### src/rtl/vec_mem_stream.sv
// Vector memory with post-reset clear sweep and burst read streaming (valid/ready).
// Define VEC_MEM_COLLISION_FWD_EN for write-first collisions; the default is read-first.
module vec_mem_stream #(
  parameter int DATA_WIDTH = 8,
  parameter int ADDR_WIDTH = 6,
  parameter int MEM_SIZE   = 64,
  parameter int LEN_WIDTH  = 7,
  parameter logic [DATA_WIDTH-1:0] CLEAR_VALUE = '0
) (
  input  logic                  clk,
  input  logic                  rst_n,
  input  logic                  write_en,
  input  logic [ADDR_WIDTH-1:0] write_address,
  input  logic [DATA_WIDTH-1:0] data_in,
  output logic                  wr_ready,
  input  logic                  burst_start,
  input  logic [ADDR_WIDTH-1:0] burst_base,
  input  logic [LEN_WIDTH-1:0]  burst_len,
  output logic                  burst_busy,
  output logic                  rd_valid,
  input  logic                  rd_ready,
  output logic [DATA_WIDTH-1:0] data_out,
  output logic                  rd_last,
  output logic                  init_done
);

  typedef enum logic [1:0] {S_CLEAR, S_IDLE, S_BURST} state_t;

  localparam int                    LP_IW   = (MEM_SIZE > 1) ? $clog2(MEM_SIZE) : 1;
  localparam logic [ADDR_WIDTH:0]   LP_SIZE = (ADDR_WIDTH+1)'(MEM_SIZE);
  localparam logic [ADDR_WIDTH-1:0] LP_LAST = ADDR_WIDTH'(MEM_SIZE - 1);

  logic [DATA_WIDTH-1:0] r_mem [MEM_SIZE];
  state_t                r_state;
  logic [ADDR_WIDTH-1:0] r_sweep;
  logic [ADDR_WIDTH-1:0] r_addr;
  logic [LEN_WIDTH-1:0]  r_remain;

  logic                  w_clear;
  logic                  w_wr_ok;
  logic                  w_mem_we;
  logic [LP_IW-1:0]      w_mem_idx;
  logic [DATA_WIDTH-1:0] w_mem_wdata;
  logic                  w_issue;
  logic                  w_accept;
  logic [DATA_WIDTH-1:0] w_rd_word;

  assign w_clear     = (r_state == S_CLEAR);
  assign w_wr_ok     = write_en && ({1'b0, write_address} < LP_SIZE) && !w_clear;
  assign w_mem_we    = w_clear || w_wr_ok;
  assign w_mem_idx   = w_clear ? r_sweep[LP_IW-1:0] : write_address[LP_IW-1:0];
  assign w_mem_wdata = w_clear ? CLEAR_VALUE : data_in;

  assign w_accept = (r_state == S_IDLE) && burst_start && (burst_len != '0) &&
                    ({1'b0, burst_base} < LP_SIZE);
  // The output register is free when empty or being drained this cycle.
  assign w_issue  = (r_state == S_BURST) && (r_remain != '0) && (!rd_valid || rd_ready);

`ifdef VEC_MEM_COLLISION_FWD_EN
  assign w_rd_word = (w_wr_ok && (write_address == r_addr)) ? data_in
                                                             : r_mem[r_addr[LP_IW-1:0]];
`else
  assign w_rd_word = r_mem[r_addr[LP_IW-1:0]];
`endif

  always_ff @(posedge clk) begin
    if (w_mem_we) r_mem[w_mem_idx] <= w_mem_wdata;
  end

  always_ff @(posedge clk or posedge rst_n) begin
    if (rst_n) begin
      r_state    <= S_CLEAR;
      r_sweep    <= '0;
      r_addr     <= '0;
      r_remain   <= '0;
      wr_ready   <= 1'b0;
      burst_busy <= 1'b0;
      rd_valid   <= 1'b0;
      data_out   <= '0;
      rd_last    <= 1'b0;
      init_done  <= 1'b0;
    end else begin
      case (r_state)
        S_CLEAR: begin
          if (r_sweep == LP_LAST) begin
            r_state   <= S_IDLE;
            init_done <= 1'b1;
            wr_ready  <= 1'b1;
          end else begin
            r_sweep <= r_sweep + ADDR_WIDTH'(1);
          end
        end
        S_IDLE: begin
          if (w_accept) begin
            r_addr     <= burst_base;
            r_remain   <= burst_len;
            burst_busy <= 1'b1;
            r_state    <= S_BURST;
          end
        end
        S_BURST: begin
          if (w_issue) begin
            data_out <= w_rd_word;
            rd_last  <= (r_remain == LEN_WIDTH'(1));
            rd_valid <= 1'b1;
            r_remain <= r_remain - LEN_WIDTH'(1);
            r_addr   <= (r_addr == LP_LAST) ? '0 : r_addr + ADDR_WIDTH'(1);
          end else if (rd_valid && rd_ready) begin
            rd_valid <= 1'b0;
            rd_last  <= 1'b0;
            if (rd_last) begin
              burst_busy <= 1'b0;
              r_state    <= S_IDLE;
            end
          end
        end
        default: r_state <= S_CLEAR;
      endcase
    end
  end

endmodule

### config.mk
export PLATFORM = asap7
export DESIGN_NAME = vec_mem_stream
export DESIGN_NICKNAME = d
export VERILOG_FILES = /design/src/rtl/vec_mem_stream.sv
export SDC_FILE = /design/constraint.sdc
export NUM_CORES = 1
export LEC_CHECK = 0
export ABC_AREA = 0
export BUFFER_PORTS_ARGS = -buffer_cell BUFx3_ASAP7_75t_R
export CORE_MARGIN = 1
export CORE_UTILIZATION = 40
export CORNER = BC
export CTS_BUF_LIST = BUFx8_ASAP7_75t_R
export DETAILED_ROUTE_END_ITERATION = 10
export PLACE_DENSITY = 0.65
export SLEW_MARGIN = 10
export SYNTH_ARGS = -nofsm -noshare
export SYNTH_HDL_FRONTEND = slang
export SYNTH_SLANG_ARGS = --single-unit
### constraint.sdc
# times in ps, capacitances in fF
create_clock -name clk -period 270 [get_ports clk]
set_clock_uncertainty 15 [all_clocks]
set_input_delay 13.5 -clock clk [delete_from_list [all_inputs] [get_ports clk]]
set_output_delay 13.5 -clock clk [all_outputs]
set_load 2 [all_outputs]
### Word level (Yosys, flattened, before mapping)

Memory sizes are Yosys's and may differ from the RTL's. A register that Yosys moved wholly into a read port is not among the register bits.
Cells that the tools add are included.

* register bits after elaboration: 25
* memory bits (writable): 512
* input bits: 32
* output and inout port bits: 13
* logic and storage cells: 71
* memories kept: 1

* add/sub/neg operators: 3
* eq/ne operators: 11
* mux-type cells: 25
* bitwise gates (word level): 1
* reductions and logical operators: 22

Memories
* r_mem: words 64, bits a word 8, read ports 1, clocked after Yosys merged registers in 1, wr ports 1, RTL line 33 `logic [DATA_WIDTH-1:0] r_mem [MEM_SIZE];`

Operator list (count)
* $mux 6: 4
* $mux 7: 2
* $pmux 7 s2: 1
* $reduce_bool 7->1: 2
* $add 6x1->6 const B: 2
* $eq 6x6->1 const B: 2
* $pmux 6 s2: 1
* $mux 2: 5
* $reduce_and 5->1: 2
* $mux 1: 9
* $mux 8: 1
* $ne 2x2->1 const B: 4
* $reduce_and 2->1: 4
* $eq 7x1->1 const B: 1
* $sub 7x1->7 const B: 1
* $logic_and 1x1->1: 6
* $pmux 2 s3: 1
* $ne 2x1->1 const B: 2
* $reduce_bool 2->1: 2
* $reduce_and 3->1: 1
* $eq 2x1->1 const B: 1
* $eq 2x2->1 const B: 1
* $logic_not 1->1: 2
* $logic_not 2->1: 1
* 3 further kinds: 4

### Longest topological paths before layout

Gate-level depths: netlist of the first run.

* depth after elaboration: 6
* mapped depth: 10

### Least setup slack after synthesis of the first run

No wires, ideal clock.

* path type: reg2reg
* from: reg r_state[0]
* to: mem r_mem[33][7]
* arrival: 232.3 ps
* required time: 240.0 ps
* setup slack: 7.7 ps
* stages on the path, launching flop included: 11
* path through: DFFASRHQNx1 > NAND2x2 > BUFx6f > NAND2x1 > OA211x2 > BUFx3 > BUFx3 > AND2x4 > BUFx3 > NAND2x1 > OA21x2

* longest elaborated chain between the ends: 6
* elaborated cells on any way between the ends: 8
* those cells by class: 4 x mux; 4 x reduce/logical

RTL lines
* start, declared: RTL line 34 `state_t r_state;`
* start signal, assigned: RTL line 72 `r_state <= S_CLEAR;`
* start signal, assigned: RTL line 86 `r_state <= S_IDLE;`
* start signal, assigned: RTL line 98 `r_state <= S_BURST;`
* $logic_not 2->1 *: RTL line 48 `assign w_clear = (r_state == S_CLEAR);`
* $logic_not 1->1: RTL line 49 `assign w_wr_ok = write_en && ({1'b0, write_address} < LP_SIZE) && !w_clear;`
* $logic_and 1x1->1: RTL line 49
* $logic_or 1x1->1: RTL line 50 `assign w_mem_we = w_clear || w_wr_ok;`
* $mux 1: RTL line 67 `if (w_mem_we) r_mem[w_mem_idx] <= w_mem_wdata;`
* $mux 1 (not written as such): RTL line 67
* end, declared: RTL line 33

Mark *: on every way between the ends. The rest lies on a longest branch, timed or not.

==> flow_metrics.env, run 1 <==
export IMPL_dpl_hpwl_um=6315
export IMPL_period_minus_slack_ps=276.0
export IMPL_wl_um=9525
export IMPL_root_buffer="BUFx8"
export IMPL_place_congestion=0.5872
export IMPL_multi_input_area_sq_um=187.6
export IMPL_viasPerCell=7.990
export IMPL_cts_tree="built"
export IMPL_leakage_nw=327.5
export IMPL_drive_gt1_share_pct=32.00
export IMPL_cts_buffer_depth=3
export IMPL_clkTransAtPathRegs_ps=12
export IMPL_path_class="register to register"
export IMPL_yosys_warnings=1
export IMPL_port_buffers=44
export IMPL_reg2reg_from="r_addr[0]"
export IMPL_htree_levels=3
export IMPL_critPathCaptureType="register"
export IMPL_num_vias=28149
export IMPL_layout_setup_ws_ps=-5.985
export IMPL_regArea_sq_um=161.8
export IMPL_ys_seq_area_share_pct=42.38
export IMPL_cts_made_buffers=66
export IMPL_clock_sinks=545
export IMPL_grt_pass1_vias=23710
export IMPL_hold_start="write_address[0]"
export IMPL_fillers=4659
export IMPL_use_m2_pct=25.84
export IMPL_rsz0062_at_grt="yes"
export IMPL_synth_ff_type="DFFHQNx1"
export IMPL_crit_arrival_ps=324
export IMPL_synth_seq_cells=545
export IMPL_num_rows=114
export IMPL_outcome="complete, but fails checks"
export IMPL_fmax_mhz=3623
export IMPL_irDropWorstVdd_mv=4.479
export IMPL_final_hold_viol_count=0
export IMPL_initial_core_util_pct=40.23
export IMPL_synth_area_sq_um=381.8
export IMPL_synth_area_leaders="DFFHQNx1 39%, NAND2x1 9.7%, OA211x2 8.2%"
export IMPL_drtAntennaViolNets=0
export IMPL_diodes=0
export IMPL_synthToLayoutAreaGrowth_pct=11.08
export IMPL_reg2reg_to="data_out[5]"
export IMPL_async_flop_share_pct=6.055
export IMPL_final_cell_area_sq_um=424.1
export IMPL_core_area_sq_um=949.1
export IMPL_holdCritPathClass="primary input to register"
export IMPL_yosysTopAreaCell="DFFHQNx1"
export IMPL_die_x_um=32.89
export IMPL_violations="setup timing"
export IMPL_clkLatencyLatePin_ps=70
export IMPL_setup_viol=8
export IMPL_die_h_um=32.89
export IMPL_worst_pin_slew_ps=94.34
export IMPL_post_dp_cell_area_sq_um=395.2
export IMPL_gr_total_overflow=0
export IMPL_period_share_pct=102.2
export IMPL_grt_pass1_wl_um=13790
export IMPL_wl_per_cell_um=2.704
export IMPL_drtIter0Drc=762
export IMPL_io_pins=45
export IMPL_cap_violations=0
export IMPL_slew_headroom_pct=70.52
export IMPL_use_m4_pct=1.782
export IMPL_grt_max_degree=65
export IMPL_yosysTopAreaCellShare_pct=39.11
export IMPL_finalNetCount=3232
export IMPL_min_path_cells=5
export IMPL_gr_max_usage_layer="M2"
export IMPL_fin_tns_setup_ps=-35.90
export IMPL_synthCells=2999
export IMPL_syn_area_per_cell_sq_um=0.1273
export IMPL_grt_util_m3_pct=20.32
export IMPL_dr_pass1_iters=4
export IMPL_crit_fanout=21
export IMPL_min_to="r_mem[26][7]"
export IMPL_ff2ff_path_depth=8
export IMPL_drv_slew=0
export IMPL_drc=0
export IMPL_crit_path_start_kind="register"
export IMPL_synth_cell_type_count=38
export IMPL_dieArea_sq_um=1082
export IMPL_track_usage_pct=10.21
export IMPL_p_per_area_nw_per_um2=12880
export IMPL_r2r_slack_ps=-6
export IMPL_required_ps=318
## through the flow
stage	cells	hold slack, ps	worst slack (ps)	utilization [%]	total power [W]
finish	3523	3.829	-5.985	44.68	0.005462
global route	3523	0.8319	-8.751	44.68	0.005565
CTS	3499	0.2125	0.2398	44.04	0.005466
detailed placement	3283	14.57	4.446	41.64	0.003121
global placement	3283	14.51	3.451	41.64	0.003121
floorplan	3031	1.485	7.684	-	0.003100
## synthesized netlist by cell type (all sizes together) (37+ instances only)
library cell / instances
BUF: 254
NAND2: 424
DFFHQN: 512
OR3: 203
OA33: 56
AND3: 110
OAI21: 107
INV: 294
NOR2: 153
AO21: 279
OA21: 206
OA211: 269
AND2: 37
## critical path, stage by stage (launching register included)
cell         delay [ps]
DFFASRHQNx1          48
BUFx10               23
BUFx12f              25
NAND2x1               7
OA211x2              28
OA33x2               31
AO21x1               18
AO21x1               18
OA211x2              26
## flip-flops by register name, summed over array words and instances, names as in the netlist
signal / cells
r_mem: 512
rd_last: 1
data_out: 8
r_remain: 7
init_done: 1
burst_busy: 1
r_sweep: 6
r_addr: 6
r_state: 2
rd_valid: 1
## cell families after synthesis
logic type | share of synthesized area [%]
compound gates | 26.93
xor+xnor | 0.1260
buf+inv | 8.616
flops | 42.38
other cells | 0.01146
simple gates | 21.94
## per-layer routing
layer	vias up	part of all wire, %	routed length (um)
M4	156	10	1000
M2	15702	40	3806
M7	-	0	0
M5	0	1.7	160
M1	10617	-	-
M6	0	0	0
M3	1674	48	4559
## how the worst max path moves through the flow
stage	start	endpoint	slack (ps)	cells past startpoint
6_report	r_addr[0]	data_out[5]	-6	8
3_3_place_gp	r_addr[0]	data_out[2]	3	8
4_1_cts	r_state[0]	r_mem[44][6]	0.2	6
3_5_place_dp	r_addr[0]	data_out[2]	4	8
2_1_floorplan	r_state[0]	r_mem[33][7]	8	10
5_1_grt	r_addr[0]	data_out[5]	-9	9
## power breakdown
part	switching, W	internal [W]	leakage, nW
sequential	0	0.00299	85.6
combinational	0.0000273	0.0000371	230
clock	0.00111	0.00129	12.2
total	0.00114	0.00432	328
## final cells by class
type | count | area share, %
Clock buffer | 76 | 3.136
Sequential cell | 545 | 38.16
Tap cell | 286 | 1.967
Multi-Input combinational cell | 1905 | 44.24
Inverter | 294 | 3.036
Tie cell | 33 | 0.3404
Timing Repair Buffer | 355 | 8.805
Clock inverter | 29 | 0.3232
## placed cells by master (no fill, tap or decap), drive strengths merged, types with 110 or more instances in the layout
| cell | instances |
|---|---|
| DFFHQN | 512 |
| BUF | 431 |
| NAND2 | 424 |
| INV | 323 |
| AO21 | 279 |
| OA211 | 269 |
| OA21 | 206 |
| OR3 | 203 |
| NOR2 | 153 |
| AND3 | 110 |
## timing repair
item | 4_1_cts | 5_1_grt
hold buffers | 111 | 1
hold endpoints to repair | 492 | 1
setup buffers | 0 | 11
gates resized for setup | 0 | 68
endpoints found under the setup margin | 0 | 151
Note: power is estimated with default switching activity, not from simulation.
==> run 2, diff against run 1 <==
--- a/config.mk
+++ b/config.mk
@@ -13,6 +13,7 @@
 export CTS_BUF_LIST = BUFx8_ASAP7_75t_R
 export DETAILED_ROUTE_END_ITERATION = 10
 export PLACE_DENSITY = 0.65
+export SKIP_CTS_REPAIR_TIMING = 1
 export SLEW_MARGIN = 10
 export SYNTH_ARGS = -nofsm -noshare
 export SYNTH_HDL_FRONTEND = slang
==> flow_metrics.env, run 2 (same netlist as run 1, synthesis figures left out) <==
export IMPL_clkTransAtPathRegs_ps=12
export IMPL_critical_path_cell_chain="BUFx10 -> OA211x2 -> OA33x2 -> AO21x1 -> AO21x1 -> OA211x2"
export IMPL_reg2reg_from="r_addr[2]"
export IMPL_layout_setup_ws_ps=-9.156
export IMPL_final_common_cell="DFFHQNx1"
export IMPL_clock_sinks=545
export IMPL_crit_cells=6
export IMPL_crit_path_start_kind="register"
export IMPL_rsz0062_at_grt="yes"
export IMPL_diodes=0
export IMPL_fmax_mhz=3582
export IMPL_leakage_nw=326.6
export IMPL_cts_made_buffers=66
export IMPL_slew_headroom_pct=70.38
export IMPL_place_congestion=0.5872
export IMPL_initial_core_util_pct=40.23
export IMPL_switchingPower_w=0.001138
export IMPL_cap_violations=0
export IMPL_holdCritPathClass="primary input to register"
export IMPL_reg_top3="r_mem: 512 flops, data_out: 8 flops, r_remain: 7 flops"
export IMPL_num_rows=114
export IMPL_clkLatencyLatePin_ps=70
export IMPL_pwr_share_seq_pct=54.8
export IMPL_drive_gt1_share_pct=31.73
export IMPL_r2r_slack_ps=-9
export IMPL_wl_per_cell_um=2.711
export IMPL_fin_tns_setup_ps=-40.43
export IMPL_io_pins=45
export IMPL_critPathCaptureType="register"
export IMPL_period_minus_slack_ps=279.2
export IMPL_dp_slack_ps=4.446
export IMPL_drtAntennaViolNets=0
export IMPL_die_x_um=32.89
export IMPL_drtIter0Drc=777
export IMPL_pwr_share_clk_pct=44.0
export IMPL_grt_pass1_wl_um=13570
export IMPL_track_usage_pct=10.07
export IMPL_port_buffers=44
export IMPL_critPathTopFamily="compound AO/OA/AOI/OAI gates"
export IMPL_die_h_um=32.89
export IMPL_cts_tree="built"
export IMPL_dpl_hpwl_um=6315
export IMPL_dieArea_sq_um=1082
export IMPL_reg2reg_to="data_out[0]"
export IMPL_worst_pin_slew_ps=94.78
export IMPL_grt_pass1_vias=23124
export IMPL_htree_levels=3
export IMPL_drv_slew=0
export IMPL_swShare_pct=20.85
export IMPL_viasPerCell=8.003
export IMPL_crit_fanout=64
export IMPL_regMostFlops="r_mem"
export IMPL_ff2ff_path_depth=6
export IMPL_outcome="complete, but fails checks"
export IMPL_mostFrequentLayoutCells="512 x DFFHQNx1, 420 x NAND2x1, 317 x INVx1"
export IMPL_cts_buffer_depth=3
export IMPL_violations="setup timing"
export IMPL_setup_viol=8
export IMPL_num_vias=28090
export IMPL_core_area_sq_um=949.1
export IMPL_cp_startpoint="r_addr[2]"
export IMPL_endpoint="data_out[0]"
export IMPL_largest_reg_flops=512
export IMPL_final_hold_viol_count=0
export IMPL_p_int_w=0.004321
export IMPL_path_buf_inv=1
export IMPL_required_ps=318
export IMPL_irDropWorstVdd_mv=4.464
export IMPL_wl_um=9516
export IMPL_finalNetCount=3219
export IMPL_critPathSlowestCell="DFFASRHQNx1"
export IMPL_fillers=4632
export IMPL_root_buffer="BUFx8"
export IMPL_drc=0
export IMPL_p_comb_share_pct=1.1
export IMPL_period_share_pct=103.4
export IMPL_p_per_area_nw_per_um2=12900
export IMPL_crit_arrival_ps=328
export IMPL_synthToLayoutAreaGrowth_pct=10.83
export IMPL_gr_total_overflow=0
export IMPL_dr_pass1_iters=4
export IMPL_critPathMaxStageDelay_ps=51
export IMPL_path_class="register to register"
export IMPL_grt_max_degree=65
[run 2: metal layers]
layer  global-route usage (%)  up-vias  part of all wire, %  routed length (um)
M4                      1.824      157                   10                 990
M6                          0        0                0.042                   4
M3                      19.80     1768                   48                4552
M7                          0        -                    0                   0
M2                      25.68    15572                   40                3809
M5                      1.787        2                  1.7                 159
M1                          -    10591                    -                   -
[run 2: worst min-delay path by stage]
stage,depth (start not counted),end,start
2_1_floorplan,2,r_addr[1],burst_base[1]
3_3_place_gp,3,r_addr[1],burst_base[1]
3_5_place_dp,3,r_addr[1],burst_base[1]
4_1_cts,3,r_addr[1],burst_base[1]
5_1_grt,6,r_mem[62][2],write_address[5]
6_report,7,r_mem[60][4],data_in[4]
[run 2: final cells by class]
| class | count | area [sq um] | area share, % |
|---|---|---|---|
| repair buffers | 342 | 36.39 | 8.601 |
| clock inverters | 29 | 1.371 | 0.3239 |
| tie cells | 33 | 1.443 | 0.3411 |
| well taps | 286 | 8.340 | 1.971 |
| multi-input cells | 1905 | 187.6 | 44.33 |
| clock buffers | 76 | 13.30 | 3.143 |
| inverters | 294 | 12.87 | 3.043 |
| flip-flops and latches | 545 | 161.8 | 38.24 |
[run 2: metrics by stage]
| step | util [%] | area (sq um) | cells | total power [W] | hold slack [ps] |
|---|---|---|---|---|---|
| floorplan | - | 383.2 | 3031 | 0.003100 | 1.485 |
| global placement | 41.64 | 395.2 | 3283 | 0.003121 | 14.51 |
| detailed placement | 41.64 | 395.2 | 3283 | 0.003121 | 14.57 |
| CTS | 43.19 | 409.9 | 3388 | 0.005438 | -63.80 |
| global route | 44.58 | 423.1 | 3510 | 0.005562 | 0.7096 |
| finish | 44.58 | 423.1 | 3510 | 0.005459 | 3.465 |
[run 2: power groups by stage]
stage / clock network (W) / registers, W / logic (W)
2_1_floorplan: 0 / 0.00309 / 0.0000144
3_3_place_gp: 0 / 0.00309 / 0.0000349
3_5_place_dp: 0 / 0.00309 / 0.0000348
4_1_cts: 0.00241 / 0.00299 / 0.0000349
5_1_grt: 0.00251 / 0.00299 / 0.0000654
6_report: 0.00240 / 0.00299 / 0.0000623
[run 2: tightest hold or removal path, cell delays in order]
cell	delay, ps
BUFx2	11
BUFx3	11
BUFx2	13
NAND2x1	9
BUFx6f	18
OR3x1	15
OAI21x1	5
==> run 3, diff against run 2 <==
--- a/config.mk
+++ b/config.mk
@@ -7,6 +7,7 @@
 export LEC_CHECK = 0
 export ABC_AREA = 0
 export BUFFER_PORTS_ARGS = -buffer_cell BUFx3_ASAP7_75t_R
+export CORE_ASPECT_RATIO = 0.75
 export CORE_MARGIN = 1
 export CORE_UTILIZATION = 40
 export CORNER = BC
==> flow_metrics.env, run 3 (same netlist as run 1, synthesis figures left out) <==
export IMPL_outcome="complete, but fails checks"
export IMPL_violations="setup timing"
export IMPL_period_minus_slack_ps=281.9
export IMPL_root_buffer="BUFx8"
export IMPL_p_per_area_nw_per_um2=12860
export IMPL_clkLatencyLatePin_ps=73
export IMPL_final_hold_viol_count=0
export IMPL_die_h_um=28.76
export IMPL_required_ps=320
export IMPL_finalNetCount=3219
export IMPL_cts_buffer_depth=3
export IMPL_holdCritPathClass="primary input to async pin"
export IMPL_viasPerCell=8.292
export IMPL_path_class="register to register"
export IMPL_htree_levels=2
export IMPL_num_rows=98
export IMPL_core_area_sq_um=943.0
export IMPL_dp_slack_ps=-0.2259
export IMPL_fillers=4548
export IMPL_clock_sinks=545
export IMPL_pwr_share_seq_pct=55.1
export IMPL_place_congestion=0.5817
export IMPL_leakage_nw=326.0
export IMPL_setup_viol=11
export IMPL_drive_gt1_share_pct=32.11
export IMPL_irDropWorstVdd_mv=4.164
export IMPL_reg_top3="r_mem: 512 flops, data_out: 8 flops, r_remain: 7 flops"
export IMPL_post_route_util_pct=44.77
export IMPL_fmax_mhz=3547
export IMPL_ff2ff_path_depth=6
export IMPL_drtIter0Drc=823
export IMPL_cts_made_buffers=58
export IMPL_reg2reg_to="data_out[7]"
export IMPL_cap_violations=0
export IMPL_r2r_slack_ps=-12
export IMPL_critPathCaptureType="register"
export IMPL_pwr_share_clk_pct=43.7
export IMPL_drtAntennaViolNets=0
export IMPL_wl_um=10140
export IMPL_drc=0
export IMPL_synthToLayoutAreaGrowth_pct=10.59
export IMPL_num_vias=28822
export IMPL_critical_path_cell_chain="BUFx10 -> OA211x2 -> OA33x2 -> AO21x1 -> AO21x1 -> OA211x2"
export IMPL_dieArea_sq_um=1083
export IMPL_grt_max_degree=66
export IMPL_drv_slew=0
export IMPL_worst_pin_slew_ps=108.6
export IMPL_grt_pass1_vias=22499
export IMPL_wl_per_cell_um=2.916
export IMPL_slew_headroom_pct=66.05
export IMPL_largest_reg_flops=512
export IMPL_io_pins=45
export IMPL_switchingPower_w=0.001143
export IMPL_dpl_hpwl_um=6594
export IMPL_crit_fanout=65
export IMPL_rsz0062_at_grt="yes"
export IMPL_crit_path_start_kind="register"
export IMPL_clkTransAtPathRegs_ps=13
export IMPL_period_share_pct=104.4
export IMPL_p_int_w=0.004285
export IMPL_mostFrequentLayoutCells="512 x DFFHQNx1, 416 x NAND2x1, 316 x INVx1"
export IMPL_timing_hold_ws_ps=2.992
export IMPL_dr_pass1_iters=4
export IMPL_final_common_cell="DFFHQNx1"
export IMPL_critPathSlowestCell="OA211x2"
export IMPL_crit_arrival_ps=332
export IMPL_cts_tree="built"
export IMPL_regMostFlops="r_mem"
export IMPL_initial_core_util_pct=40.48
export IMPL_critPathMaxStageDelay_ps=55
export IMPL_track_usage_pct=10.40
export IMPL_diodes=0
export IMPL_swShare_pct=21.06
export IMPL_grt_pass1_wl_um=14000
export IMPL_die_x_um=37.67
export IMPL_port_buffers=44
export IMPL_total_power_w=0.005429
export IMPL_gr_total_overflow=0
export IMPL_reg2reg_from="r_addr[2]"
export IMPL_p_comb_share_pct=1.2
export IMPL_layout_setup_ws_ps=-11.93
[run 3: worst max path at each step]
stage | start | to | slack (ps) | cells after the start
floorplan | r_state[0] | r_mem[33][7] | 8 | 10
global placement | r_addr[0] | data_out[5] | -1 | 9
detailed placement | r_addr[0] | data_out[0] | -0.2 | 9
global route | r_addr[0] | data_out[1] | -14 | 10
finish | r_addr[2] | data_out[7] | -12 | 6
CTS | r_addr[0] | data_out[0] | -5 | 9
[run 3: layout make-up]
class / instances / area (sq um) / area share [%]
tie: 33 / 1.443 / 0.3419
tap: 246 / 7.173 / 1.699
clock buffer: 74 / 12.95 / 3.066
multi-input combinational: 1906 / 188.1 / 44.55
timing repair buffer: 349 / 36.48 / 8.640
clock inverter: 29 / 1.385 / 0.3281
inverter: 294 / 12.87 / 3.049
sequential: 545 / 161.8 / 38.32
[run 3: through the flow]
stage	setup TNS [ps]	area, sq um	instances
after floorplan	0	383.2	3031
after global placement	-1.678	392.9	3230
after detailed placement	-0.2259	392.9	3230
after CTS	-18.39	407.2	3333
after global routing	-76.93	422.2	3476
final	-64.49	422.2	3476
[run 3: power by group through the flow]
| stage | Sequential [W] | Clock [W] | Combinational (W) |
|---|---|---|---|
| after CTS | 0.00299 | 0.00237 | 0.0000349 |
| final | 0.00299 | 0.00237 | 0.0000674 |
| after detailed placement | 0.00309 | 0 | 0.0000348 |
| after global placement | 0.00309 | 0 | 0.0000348 |
| after global routing | 0.00299 | 0.00247 | 0.0000699 |
| after floorplan | 0.00309 | 0 | 0.0000144 |
[run 3: worst max-delay path, delay by kind of cell (launching register included)]
family | cells | cell delay [ps]
AOI/OAI and AO/OA | 5 | 153
DFF | 1 | 48
buffers and inverters | 1 | 27
[run 3: per-layer routing]
layer | vias up | wire (um) | GRT usage [%]
M6 | 0 | 0 | 0
M3 | 2074 | 4332 | 18.06
M7 | - | 0 | 0
M1 | 10598 | - | -
M4 | 161 | 1356 | 2.989
M2 | 15985 | 4257 | 28.69
M5 | 4 | 190 | 1.451
